File: src/rtl/i2s_pkg.sv
// Shared types and constants for the I2S receive deframer.
package i2s_pkg;

  typedef enum logic [1:0] {
    SYNC  = 2'd0,
    LEFT  = 2'd1,
    RIGHT = 2'd2
  } state_t;

  localparam int CH_LEFT  = 0;
  localparam int CH_RIGHT = 1;
  localparam int CH_AVG   = 2;

  localparam int PKT_WIDTH_DFLT = 16;
  localparam int FRAME_BCLK     = 32;

endpackage

File: src/rtl/i2s_slot_shifter.sv
// Bit-level front end: WS edge detection, SD deserialisation and slot length tracking.
module i2s_slot_shifter
  import i2s_pkg::*;
#(
  parameter int PKT_WIDTH = PKT_WIDTH_DFLT
) (
  input  logic                 clk_i,
  input  logic                 rst_i,
  input  logic                 ws_i,
  input  logic                 sd_i,
  output logic [PKT_WIDTH-1:0] word_o,
  output logic                 isEdge_o,
  output logic                 rise_o,
  output logic                 fall_o,
  output logic                 good_o,
  output logic                 overrun_o
);

  localparam int CNT_W = $clog2(PKT_WIDTH);
  localparam logic [CNT_W-1:0] CNT_MAX = CNT_W'(PKT_WIDTH - 1);
  localparam logic [CNT_W-1:0] CNT_ONE = CNT_W'(1);

  logic                 wsD_q;
  logic [PKT_WIDTH-1:0] shift_q, shift_d;
  logic [CNT_W-1:0]     cnt_q, cnt_d;

  always_comb begin
    shift_d   = {shift_q[PKT_WIDTH-2:0], sd_i};
    word_o    = shift_d;
    isEdge_o  = (ws_i != wsD_q);
    rise_o    = ~wsD_q & ws_i;
    fall_o    = wsD_q & ~ws_i;
    good_o    = (cnt_q == CNT_MAX);
    overrun_o = ~isEdge_o & (cnt_q == CNT_MAX);
    // Counter parks at the slot length so a stuck WS cannot wrap it into a false good slot.
    cnt_d = cnt_q;
    if (isEdge_o) begin
      cnt_d = '0;
    end else if (cnt_q != CNT_MAX) begin
      cnt_d = cnt_q + CNT_ONE;
    end
  end

  always_ff @(posedge clk_i) begin
    if (rst_i) begin
      wsD_q   <= 1'b1;
      shift_q <= '0;
      cnt_q   <= '0;
    end else begin
      wsD_q   <= ws_i;
      shift_q <= shift_d;
      cnt_q   <= cnt_d;
    end
  end

endmodule

File: src/rtl/i2s_rx_deframer.sv
// I2S slave receiver: framing FSM, mono channel selection and framing-error accounting.
module i2s_rx_deframer
  import i2s_pkg::*;
#(
  parameter int PKT_WIDTH = PKT_WIDTH_DFLT,
  parameter int CHAN_SEL  = CH_LEFT,
  parameter int ERR_CNT_W = 8
) (
  input  logic                 clk_i,
  input  logic                 rst_i,
  input  logic                 ws_i,
  input  logic                 sd_i,
  output logic [PKT_WIDTH-1:0] pkt_o,
  output logic                 pktChanged_o,
  output logic [PKT_WIDTH-1:0] pktL_o,
  output logic [PKT_WIDTH-1:0] pktR_o,
  output logic                 locked_o,
  output logic                 frameErr_o,
  output logic [ERR_CNT_W-1:0] errCnt_o
);

  localparam logic [ERR_CNT_W-1:0] ERR_ONE = ERR_CNT_W'(1);

  logic [PKT_WIDTH-1:0] word;
  logic                 isEdge, rise, fall, good, overrun;

  i2s_slot_shifter #(.PKT_WIDTH(PKT_WIDTH)) u_shifter (
    .clk_i     (clk_i),
    .rst_i     (rst_i),
    .ws_i      (ws_i),
    .sd_i      (sd_i),
    .word_o    (word),
    .isEdge_o  (isEdge),
    .rise_o    (rise),
    .fall_o    (fall),
    .good_o    (good),
    .overrun_o (overrun)
  );

  state_t               state_q, state_d;
  logic [PKT_WIDTH-1:0] pkt_q, pkt_d, pktL_q, pktL_d, pktR_q, pktR_d;
  logic                 strobe_q, strobe_d, err_q, err_d;
  logic [ERR_CNT_W-1:0] errCnt_q, errCnt_d;
  logic [PKT_WIDTH:0]   avgSum;
  logic [PKT_WIDTH-1:0] monoSample;
  logic                 fault;

  // The right word completes this cycle; the left word was latched at the preceding rise.
  always_comb begin
    avgSum = {pktL_q[PKT_WIDTH-1], pktL_q} + {word[PKT_WIDTH-1], word};
    case (CHAN_SEL)
      CH_RIGHT: monoSample = word;
      CH_AVG:   monoSample = avgSum[PKT_WIDTH:1];
      default:  monoSample = pktL_q;
    endcase
  end

  always_comb begin
    state_d  = state_q;
    pkt_d    = pkt_q;
    pktL_d   = pktL_q;
    pktR_d   = pktR_q;
    strobe_d = 1'b0;
    err_d    = 1'b0;
    errCnt_d = errCnt_q;
    fault    = 1'b0;
    case (state_q)
      SYNC: begin
        if (fall) state_d = LEFT;
      end
      LEFT: begin
        if (rise) begin
          if (good) begin
            pktL_d  = word;
            state_d = RIGHT;
          end else begin
            fault = 1'b1;
          end
        end else if (overrun) begin
          fault = 1'b1;
        end
      end
      RIGHT: begin
        if (fall) begin
          if (good) begin
            pktR_d   = word;
            pkt_d    = monoSample;
            strobe_d = 1'b1;
            state_d  = LEFT;
          end else begin
            fault = 1'b1;
          end
        end else if (overrun) begin
          fault = 1'b1;
        end
      end
      default: state_d = SYNC;
    endcase
    if (fault) begin
      err_d   = 1'b1;
      state_d = SYNC;
      if (errCnt_q != '1) errCnt_d = errCnt_q + ERR_ONE;
    end
  end

  always_ff @(posedge clk_i) begin
    if (rst_i) begin
      state_q  <= SYNC;
      pkt_q    <= '0;
      pktL_q   <= '0;
      pktR_q   <= '0;
      strobe_q <= 1'b0;
      err_q    <= 1'b0;
      errCnt_q <= '0;
    end else begin
      state_q  <= state_d;
      pkt_q    <= pkt_d;
      pktL_q   <= pktL_d;
      pktR_q   <= pktR_d;
      strobe_q <= strobe_d;
      err_q    <= err_d;
      errCnt_q <= errCnt_d;
    end
  end

  assign pkt_o        = pkt_q;
  assign pktChanged_o = strobe_q;
  assign pktL_o       = pktL_q;
  assign pktR_o       = pktR_q;
  assign locked_o     = (state_q != SYNC);
  assign frameErr_o   = err_q;
  assign errCnt_o     = errCnt_q;

endmodule

File: config.mk
export PLATFORM = ihp-sg13g2
export DESIGN_NAME = i2s_rx_deframer
export DESIGN_NICKNAME = d
export VERILOG_FILES = /design/src/rtl/i2s_pkg.sv /design/src/rtl/i2s_slot_shifter.sv /design/src/rtl/i2s_rx_deframer.sv
export SDC_FILE = /design/constraint.sdc
export NUM_CORES = 1
export LEC_CHECK = 0
export ABC_AREA = 1
export BUFFER_PORTS_ARGS = -buffer_cell sg13g2_buf_4
export CAP_MARGIN = 20
export CORE_MARGIN = 22
export CORE_UTILIZATION = 55
export CTS_BUF_LIST = sg13g2_buf_4 sg13g2_buf_8
export DETAILED_ROUTE_END_ITERATION = 10
export PLACE_DENSITY = 0.81
export RECOVER_POWER = 25
export SYNTH_ARGS = -nofsm -noshare
export SYNTH_HDL_FRONTEND = slang
export SYNTH_SLANG_ARGS = --single-unit
File: constraint.sdc
create_clock -name clk_i -period 2.9 [get_ports clk_i]
set_clock_uncertainty 0.05 [all_clocks]
set_input_delay 0.58 -clock clk_i [delete_from_list [all_inputs] [get_ports clk_i]]
set_output_delay 0.58 -clock clk_i [all_outputs]
set_load 0.01 [all_outputs]
File: ihp-sg13g2_excerpts/config.mk
# Some lines of ihp-sg13g2/config.mk
# The design's config.mk overrides what is set with ?=.
export DONT_USE_CELLS += \
sg13g2_lgcp_1 \
sg13g2_sighold \
sg13g2_slgcp_1 \
sg13g2_dfrbp_2
export MIN_ROUTING_LAYER    ?= Metal2
export MAX_ROUTING_LAYER    ?= Metal5
File: ihp-sg13g2_excerpts/tech.lef
# Some lines of ihp-sg13g2/lef/sg13g2_tech.lef
LAYER Metal1
  TYPE ROUTING ;
  DIRECTION HORIZONTAL ;
  PITCH 0.42 ;
  WIDTH 0.16 ;
END Metal1
LAYER Metal2
  TYPE ROUTING ;
  DIRECTION VERTICAL ;
  PITCH 0.48 ;
  WIDTH 0.20 ;
END Metal2
LAYER Metal3
  TYPE ROUTING ;
  DIRECTION HORIZONTAL ;
  PITCH 0.42 ;
  WIDTH 0.20 ;
END Metal3
LAYER Metal4
  TYPE ROUTING ;
  DIRECTION VERTICAL ;
  PITCH 0.48 ;
  WIDTH 0.20 ;
END Metal4
LAYER Metal5
  TYPE ROUTING ;
  DIRECTION HORIZONTAL ;
  PITCH 0.42 ;
  WIDTH 0.20 ;
END Metal5
# Some lines of ihp-sg13g2/lef/sg13g2_stdcell.lef
SITE CoreSite
  CLASS CORE ;
  SIZE 0.48 BY 3.78 ;
END CoreSite
File: ihp-sg13g2_excerpts/setRC.tcl
# Some lines of ihp-sg13g2/setRC.tcl
# Resistance in kohm and capacitance in pF, per um of wire. Final timing uses extracted values instead.
set_layer_rc -layer Metal2 -resistance 2.53519E-03 -capacitance 1.69121E-04
set_layer_rc -layer Metal3 -resistance 1.54329E-03 -capacitance 1.82832E-04
set_layer_rc -layer Metal4 -resistance 6.31424E-04 -capacitance 1.66454E-04
set_layer_rc -layer Metal5 -resistance 6.84051E-04 -capacitance 8.57431E-05
set_wire_rc -signal -resistance 2.07259E-03 -capacitance 1.73072E-04
set_wire_rc -clock -resistance 2.48603E-03 -capacitance 1.44812E-04
File: ihp-sg13g2_excerpts/cells.lib
/* Excerpt of the cell library that the flow read, with its values unchanged. It holds, for a
   selection of cell families, the type with the most total area after synthesis of the first run.
   It also covers part of the worst setup path after layout of the first run. Some of that path's
   arcs have their delay table, with only the index points near the path's slews and loads. Where
   several tables fit an arc's edges, the slowest sets its delay; tables that set no delay on this
   path are left out. The other tables are samples, cut to their first index points. Other cells,
   attributes and tables are omitted. */
/* ihp-sg13g2/lib/sg13g2_stdcell_typ_1p20V_25C.lib */
library (sg13g2_stdcell_typ_1p20V_25C) {
  delay_model : table_lookup;
  capacitive_load_unit (1,pf);
  leakage_power_unit : "1pW";
  time_unit : "1ns";
  voltage_unit : "1V";
  nom_temperature : 25;
  nom_voltage : 1.2;
  operating_conditions (sg13g2_stdcell_typ_1p20V_25C) {
    process : 1;
    temperature : 25;
    voltage : 1.2;
  }
  lu_table_template (TIMING_DELAY_7x7ds1) {
    variable_1 : input_net_transition;
    variable_2 : total_output_net_capacitance;
  }
  power_lut_template (passive_POWER_7x1ds1) {
    variable_1 : input_transition_time;
  }
  cell (sg13g2_a21oi_1) {
    area : 9.072;
    cell_leakage_power : 114.477;
    pin (Y) {
      direction : "output";
      function : "!((A1*A2)+B1)";
      timing () {
        related_pin : "B1";
        timing_sense : negative_unate;
        timing_type : combinational;
        when : "(A1 * !A2)";
        cell_fall (TIMING_DELAY_7x7ds1) {
          index_1 ("0.0186, 0.0966, 0.174");
          index_2 ("0.001, 0.0234");
          values ( \
            "0.0222611, 0.0743531", \
            "0.0440485, 0.120523", \
            "0.0556424, 0.155019" \
          );
        }
      }
    }
    pin (A1) {
      direction : "input";
      capacitance : 0.00301392;
    }
    pin (A2) {
      direction : "input";
      capacitance : 0.00304949;
    }
    pin (B1) {
      direction : "input";
      capacitance : 0.00287829;
    }
  }
  cell (sg13g2_buf_1) {
    area : 7.2576;
    pin (X) {
      direction : "output";
      function : "A";
      timing () {
        related_pin : "A";
        timing_sense : positive_unate;
        timing_type : combinational;
        cell_fall (TIMING_DELAY_7x7ds1) {
          index_1 ("0.0186, 0.0966, 0.174, 0.3294");
          index_2 ("0.0234, 0.039, 0.0648");
          values ( \
            "0.107891, 0.142774, 0.200168", \
            "0.142136, 0.177085, 0.234525", \
            "0.163464, 0.198522, 0.256115", \
            "0.194589, 0.229552, 0.287209" \
          );
        }
      }
    }
    pin (A) {
      direction : "input";
      capacitance : 0.00226339;
    }
  }
  cell (sg13g2_dfrbpq_1) {
    area : 48.9888;
    cell_leakage_power : 510.516;
    pin (Q) {
      direction : "output";
      function : "IQ";
      timing () {
        related_pin : "CLK";
        timing_sense : non_unate;
        timing_type : rising_edge;
        cell_rise (TIMING_DELAY_7x7ds1) {
          index_1 ("0.0186, 0.0966");
          index_2 ("0.001, 0.0234");
          values ( \
            "0.156312, 0.221556", \
            "0.193883, 0.259702" \
          );
        }
      }
    }
    pin (CLK) {
      direction : "input";
      capacitance : 0.00276968;
      internal_power () {
        rise_power (passive_POWER_7x1ds1) {
          index_1 ("0.0186, 0.0966");
          values ( \
            "0.0110468, 0.0106605" \
          );
        }
      }
    }
    pin (D) {
      direction : "input";
      capacitance : 0.00141962;
    }
    pin (RESET_B) {
      direction : "input";
      capacitance : 0.00508666;
    }
    ff (IQ,IQN) {
      clear : "RESET_B'";
      clocked_on : "CLK";
      next_state : "D";
    }
  }
  cell (sg13g2_inv_1) {
    area : 5.4432;
    cell_leakage_power : 63.0032;
    pin (Y) {
      direction : "output";
      function : "!(A)";
    }
    pin (A) {
      direction : "input";
      capacitance : 0.00286745;
    }
  }
  cell (sg13g2_nand2_1) {
    area : 7.2576;
    cell_leakage_power : 81.2456;
    pin (Y) {
      direction : "output";
      function : "!(A*B)";
      timing () {
        related_pin : "A";
        timing_sense : negative_unate;
        timing_type : combinational;
        cell_fall (TIMING_DELAY_7x7ds1) {
          index_1 ("0.0186, 0.0966");
          index_2 ("0.001, 0.0234, 0.039");
          values ( \
            "0.0301493, 0.124142, 0.187883", \
            "0.0529312, 0.165599, 0.230177" \
          );
        }
      }
    }
    pin (A) {
      direction : "input";
      capacitance : 0.00288593;
    }
    pin (B) {
      direction : "input";
      capacitance : 0.00297812;
    }
  }
  cell (sg13g2_nor3_1) {
    area : 9.072;
    pin (Y) {
      direction : "output";
      function : "!(A+B+C)";
      timing () {
        related_pin : "C";
        timing_sense : negative_unate;
        timing_type : combinational;
        cell_rise (TIMING_DELAY_7x7ds1) {
          index_1 ("0.0966, 0.174, 0.3294");
          index_2 ("0.0234, 0.039, 0.0648");
          values ( \
            "0.28532, 0.42247, 0.648649", \
            "0.315647, 0.452484, 0.678887", \
            "0.375461, 0.516709, 0.74326" \
          );
        }
      }
    }
    pin (A) {
      direction : "input";
      capacitance : 0.00301098;
    }
    pin (B) {
      direction : "input";
      capacitance : 0.00302226;
    }
    pin (C) {
      direction : "input";
      capacitance : 0.00289876;
    }
  }
  cell (sg13g2_o21ai_1) {
    area : 9.072;
    cell_leakage_power : 126.64;
    pin (Y) {
      direction : "output";
      function : "!((A1+A2)*B1)";
      timing () {
        related_pin : "A2";
        timing_sense : negative_unate;
        timing_type : combinational;
        cell_rise (TIMING_DELAY_7x7ds1) {
          index_1 ("0.0966, 0.174");
          index_2 ("0.001, 0.0234, 0.039");
          values ( \
            "0.0878974, 0.251992, 0.359716", \
            "0.108542, 0.286795, 0.394957" \
          );
        }
      }
    }
    pin (A1) {
      direction : "input";
      capacitance : 0.00337155;
    }
    pin (A2) {
      direction : "input";
      capacitance : 0.0033406;
    }
    pin (B1) {
      direction : "input";
      capacitance : 0.00320963;
    }
  }
}
# == Cells and area after synthesis of the first run, for the excerpt's cell types ==
# synth_cells_by_type
cell_type,n,total_area_um2
dfrbpq_1,80,3919.1
a21oi_1,60,544.3
o21ai_1,51,462.7
inv_1,57,310.3
nand2_1,20,145.2
buf_1,11,79.8
other types (14),68,675.0
total,347,6136.3

# == Slew, load and delay along the final worst setup path of the first run ==
# Extracted parasitics: loads include the wires, and delays are computed at the effective capacitance, not at the whole load.
# layout_path_start
path_kind,reg-to-reg
launch_clk_at_ns,0.3355
# layout_path_arcs
cell_type,pins,edges,input_wire_delay_ns,in_slew_ns,fanout,load_cap_pF,cell_delay_ns,out_arrival_ns
dfrbpq_1,CLK -> Q,rise -> rise,0.0000,0.0329,3,0.0136,0.1999,0.5354
nand2_1,A -> Y,rise -> fall,0.0001,0.0638,3,0.0185,0.1251,0.6606
nor3_1,C -> Y,fall -> rise,0.0002,0.1193,5,0.0235,0.2946,0.9554
nand3_1,A -> Y,rise -> fall,0.0003,0.3193,7,0.0264,0.3271,1.2828
buf_2,A -> X,fall -> fall,0.0003,0.2720,8,0.0337,0.1902,1.4732
buf_1,A -> X,fall -> fall,0.0009,0.0702,8,0.0307,0.1468,1.6210
buf_1,A -> X,fall -> fall,0.0002,0.1010,8,0.0340,0.1667,1.7878
o21ai_1,A2 -> Y,fall -> rise,0.0004,0.1109,1,0.0069,0.1358,1.9241
a21oi_1,B1 -> Y,rise -> fall,0.0001,0.1116,1,0.0033,0.0546,1.9787
# layout_capture
arrival_ns,1.9788
required_ns,3.0590
path_slack_ns,1.0803

==> flow_summary.yaml, run 1 <==
die:
  fp.dieH_um: 150
  tap_cells: 0
  dieArea_um2: 22400
  start_util_pct: 57.2
  die_w_um: 150
  core_area_um2: 10700
  io_pins: 63
  rows: 27
yosys:
  synth_comb_area_leader: "compound AO/OA/AOI/OAI gates"
  synthesis.instances: 347
  synth.area.mux_share_pct: 0
  avgSynthCellArea_um2: 17.7
  synthSimpleGateAreaFrac_pct: 9.96
  ys_ff_latch: 80
  yosysSeqAreaShare_pct: 63.9
  yosysWarnings: 1
  synth-compound-area-share_pct: 16.4
  netlist_area_um2: 6140
  synth.distinct_cells: 20
  yosys.area_share.xor_xnor_pct: 1.66
worst_setup_path:
  crit_path_max_fanout: 8
  cp.required_ps: 3060
  worstSetupPathType: "reg2reg"
  critPathCaptureType: "register"
  critPathArrivalTime_ps: 1980
  r2r-start: "u_shifter.cnt_q[0]$_SDFFE_PP0P_"
  r2r_setup_slack_ps: 1080
  r2r-end: "pkt_o[4]$_SDFFE_PP0P_"
  cp-start-kind: "register"
  ff2ff_path_depth: 8
routing:
  dr.first_iter.drc_count: 153
  ant_nets: 0
  dr.pass1.iters: 4
  via_per_inst: 4.99
  wl_per_cell_um: 20.9
  routed_wirelength_um: 10700
  vias: 2545
  drc: 0
worst_hold_path:
  min_from: "pkt_o[9]$_SDFFE_PP0P_"
  whs_path_depth: 2
  hold_path.class: "reg2reg"
  hold_end: "pkt_o[9]$_SDFFE_PP0P_"
place:
  portBuffers: 62
  place_inst: 493
  dp_hpwl_um: 8430
  gp_congestion: 0.492
  dpl_cell_area_um2: 7620
grt:
  grt_pass1_vias: 2665
  grt_max_degree: 17
  antenna_found_initial: 0
  grt_pass1_wl_um: 17000
  grt_usage_pct: 6.98
  grt_overflow: 0
clocking:
  clockBufferDepth: 2
  cts_resized: 0
  cts_made_buffers: 17
  cts_hold_buf: 0
  postCtsSetupRepairBufs: 0
  cts_tree: "built"
  cts.sinks: 80
  clk_latency_ps: 340
  h-tree-depth: 4
  clk_pin_slew_ps: 30
  cts_root_buf: "buf_4"
finish:
  utilization_pct: 74.1
  layout-drive-gt1-share_pct: 15.5
  syn_to_final_growth_pct: 29.6
  fin_cells: 510
  final_nets: 516
  diodes: 0
  nFillCells: 505
  final_area_um2: 7950
power:
  p_leak_nw: 219
  cellPowerDensity_nw_per_um2: 280
  ir_drop_mv: 5.10
sta:
  maxSlewHeadroom_pct: 87.3
  worst_pin_slew_ps: 319
  fin_crit_ps: 1820
  rsz0062_at_grt: "no"
  setup_viol: 0
  finalSetupTns_ps: 0
  fmax_mhz: 550
  drv_fanout: 1
  slew_viol_final: 0
  final-hold-violation-count: 0
  post-route-period-util_pct: 62.7
run_status:
  violations: "max-fanout violations"
  status: "complete, but fails checks"
flow_run:
  maxCapViolations: 0
flip-flops by register name (all words and copies together), names as in the netlist:
| name | cells |
|---|---|
| pktR_o | 16 |
| u_shifter.shift_q | 15 |
| frameErr_o | 1 |
| u_shifter.cnt_q | 4 |
| errCnt_o | 8 |
| u_shifter.wsD_q | 1 |
| pkt_o | 16 |
| state_q | 2 |
| pktChanged_o | 1 |
| pktL_o | 16 |
layout make-up:
type	count	area [µm²]	area share [%]
sequential	80	3920	49.3
multi-input combinational	188	1710	21.4
timing repair buffer	87	1040	13.1
tie	80	581	7.30
clock buffer	17	392	4.93
inverter	58	318	3.99
cells by family (layout without fill, tap and decap cells):
logic type	after synthesis	after routing
buffers and inverters	78	162
and+or+nand+nor	70	70
DFF	80	80
xor gates and xnor gates	7	7
other	1	80
AOI/OAI and AO/OA	111	111
layer usage:
metal	vias up	share of wire (%)	routed length (µm)	GRT usage, %
Metal5	-	0	0	0
Metal4	0	1.1	120	0
Metal3	28	43	4550	10.5
Metal2	1095	56	6010	18.4
Metal1	1422	-	-	-
cells in the mapped netlist (all sizes together):
cell type / instances / area share [%]
o21ai: 51 / 7.5
nand2: 28 / 3.8
a21oi: 60 / 8.9
xor2: 1 / 0.24
dfrbpq: 80 / 64
buf: 20 / 2.8
nor3: 1 / 0.27
nand3: 11 / 1.6
nor2: 11 / 1.4
inv: 58 / 5.2
nand2b: 2 / 0.30
xnor2: 6 / 1.4
tiehi: 1 / 0.12
nor2b: 17 / 2.6
cell usage in the layout (no fill, tap or decap), types with 2 or more instances in the layout:
cell type,n
nor2_1,10
a21oi_1,60
dlygate4sd2_1,5
nor2b_2,2
buf_8,16
nand2_1,22
nand2_2,6
tiehi,80
buf_1,30
dfrbpq_1,80
inv_1,57
nand3_1,11
buf_4,52
xnor2_1,6
nor2b_1,15
o21ai_1,51
nand2b_1,2
worst max path at each step:
stage,to,cells past startpoint,start,slack (ps)
2_1_floorplan,errCnt_o[0]$_SDFFE_PP0P_,11,ws_i,1510
3_3_place_gp,pkt_o[4]$_SDFFE_PP0P_,8,ws_i,1070
3_5_place_dp,pkt_o[4]$_SDFFE_PP0P_,8,ws_i,1010
4_1_cts,pkt_o[4]$_SDFFE_PP0P_,8,u_shifter.cnt_q[0]$_SDFFE_PP0P_,1290
5_1_grt,pkt_o[4]$_SDFFE_PP0P_,8,u_shifter.cnt_q[0]$_SDFFE_PP0P_,910
6_report,pkt_o[4]$_SDFFE_PP0P_,8,u_shifter.cnt_q[0]$_SDFFE_PP0P_,1080
power breakdown:
part           total, mW  switching (mW)  internal [mW]
Clock              0.678           0.263          0.415
Combinational     0.0510          0.0366         0.0143
Sequential          1.50         0.00338           1.50
Total               2.23           0.303           1.93
stage by stage:
step,worst slack (ps),power (mW),hold WS (ps)
6_report,1080,2.23,233
5_1_grt,905,2.29,252
4_1_cts,1290,2.24,241
3_5_place_dp,1010,1.57,232
3_3_place_gp,1070,1.57,228
2_1_floorplan,1510,1.55,221
worst max-delay path, cell delays in order, from the launching register on:
cell and delay [ps]:
dfrbpq_1 200, nand2_1 130, nor3_1 290, nand3_1 330, buf_2 190, buf_1 150
buf_1 170, o21ai_1 140, a21oi_1 50
(Power assumes the default switching activity.)
==> inputs of run 2 (changes only) <==
clock period = 1.7 ns   (was 2.9 ns; I/O delays follow)
==> flow_summary.yaml, run 2 (same netlist as run 1, synthesis figures left out) <==
run_status:
  status: "complete, but fails checks"
  violations: "max-fanout violations"
worst_setup_path:
  critPathArrivalTime_ps: 1510
  ff2ff_path_depth: 7
  crit_path_max_fanout: 8
  cp-start-kind: "register"
  r2r-end: "pktR_o[12]$_SDFFE_PP0P_"
  r2r_setup_slack_ps: 340
  r2r-start: "u_shifter.cnt_q[0]$_SDFFE_PP0P_"
  cp.required_ps: 1850
  crit_end: "pktR_o[12]$_SDFFE_PP0P_"
  critPathCaptureType: "register"
  worstSetupPathType: "reg2reg"
  critical_path.startpoint: "u_shifter.cnt_q[0]$_SDFFE_PP0P_"
sta:
  fin_crit_ps: 1360
  worst_pin_slew_ps: 287
  post-route-period-util_pct: 80.1
  drv_fanout: 1
  final-hold-violation-count: 0
  finalSetupTns_ps: 0
  slew_viol_final: 0
  rsz0062_at_grt: "no"
  hold_slack_ps: 120
  setup_viol: 0
  fmax_mhz: 734
  maxSlewHeadroom_pct: 88.6
die:
  die_w_um: 150
  io_pins: 63
  rows: 27
  tap_cells: 0
  dieArea_um2: 22400
  start_util_pct: 57.2
  core_area_um2: 10700
  fp.dieH_um: 150
place:
  gp_congestion: 0.482
  dpl_cell_area_um2: 7650
  portBuffers: 62
  dp_hpwl_um: 8730
worst_hold_path:
  hold_path.class: "in2reg"
power:
  p_seq_share_pct: 67.2
  p_leak_nw: 220
  ir_drop_mv: 4.50
  p_comb_share_pct: 2.3
  pwr-share-clk_pct: 30.5
  switching_power_uw: 525
  sw_frac_of_total_pct: 13.8
  p_int_mw: 3.29
  cellPowerDensity_nw_per_um2: 479
  p_total_mw: 3.81
clocking:
  cts_resized: 0
  cts_root_buf: "buf_4"
  clk_pin_slew_ps: 30
  postCtsSetupRepairBufs: 0
  cts_made_buffers: 17
  h-tree-depth: 4
  cts_tree: "built"
  clk_latency_ps: 330
  cts_hold_buf: 0
  clockBufferDepth: 2
  cts.sinks: 80
routing:
  ant_nets: 0
  routed_wirelength_um: 11000
  dr_wl_metal4_um: 350
  dr.first_iter.drc_count: 145
  wl_metal2_um: 6210
  vias: 2666
  dr_wl_metal3_um: 4450
  via_per_inst: 5.20
  dr.pass1.iters: 4
  drc: 0
  wl_per_cell_um: 21.5
grt:
  grt_usage_pct: 6.96
  grt_max_degree: 17
  grt_pass1_vias: 2680
  antenna_found_initial: 0
  grt_pass1_wl_um: 17000
  grt_overflow: 0
finish:
  syn_to_final_growth_pct: 29.9
  nFillCells: 481
  layout-drive-gt1-share_pct: 15.6
  final_nets: 519
  final_area_um2: 7970
  diodes: 0
  final_cell_mix: "dfrbpq_1, tiehi, a21oi_1, inv_1, o21ai_1"
flow_run:
  maxCapViolations: 0
-- run 2: cell types whose count changed in the layout (fill, tap and decap cells not counted) --
cell     change
buf_2        +1
nor3_2       +1
nor3_1       -1
buf_1        +5
nand2_2      +2
nand2_1      -2
buf_4        -3
-- run 2: worst max-delay path, stage by stage, from the launching register on --
cell and delay (ps):
dfrbpq_1 210, nand2_2 90, nor3_2 170, nand3_1 120
buf_1 190, buf_1 180, o21ai_1 150, a21oi_1 80
-- run 2: worst min path at each step --
stage | startpoint | to | slack, ps | cells past startpoint
after CTS | rst_i | frameErr_o$_SDFF_PP0_ | 110 | 2
after global routing | sd_i | u_shifter.shift_q[0]$_SDFF_PP0_ | 110 | 2
final | sd_i | u_shifter.shift_q[0]$_SDFF_PP0_ | 120 | 2
after floorplan | u_shifter.shift_q[9]$_SDFF_PP0_ | u_shifter.shift_q[10]$_SDFF_PP0_ | 220 | 1
after detailed placement | pkt_o[13]$_SDFFE_PP0P_ | pkt_o[13]$_SDFFE_PP0P_ | 230 | 2
after global placement | pkt_o[8]$_SDFFE_PP0P_ | pkt_o[8]$_SDFFE_PP0P_ | 230 | 2
-- run 2: power by group through the flow --
stage	clock, mW	combinational [mW]	sequential, mW
after detailed placement	0	0.0851	2.59
after CTS	1.18	0.0860	2.56
after global routing	1.24	0.102	2.56
after floorplan	0	0.0616	2.59
after global placement	0	0.0824	2.59
final	1.16	0.0889	2.56
-- run 2: final cells by class --
class | count | area, µm² | area share [%]
inverters | 58 | 318 | 3.98
flip-flops and latches | 80 | 3920 | 49.2
multi-input cells | 188 | 1720 | 21.6
tie cells | 80 | 581 | 7.28
repair buffers | 90 | 1040 | 13.1
clock buffers | 17 | 392 | 4.92
-- run 2: per-stage QoR --
step                util, %  setup slack [ps]  std cells
global route           74.3               207        513
floorplan                 -               552        426
detailed placement     71.3               261        496
finish                 74.3               338        513
CTS                    75.0               340        513
global placement       71.3               289        496
-- run 2: metal layers --
| layer | track usage [%] | up-vias | share of wire (%) |
|---|---|---|---|
| Metal3 | 9.90 | 60 | 40 |
| Metal2 | 18.8 | 1176 | 56 |
| Metal1 | - | 1430 | - |
| Metal4 | 0.294 | 0 | 3.2 |
| Metal5 | 0 | - | 0 |
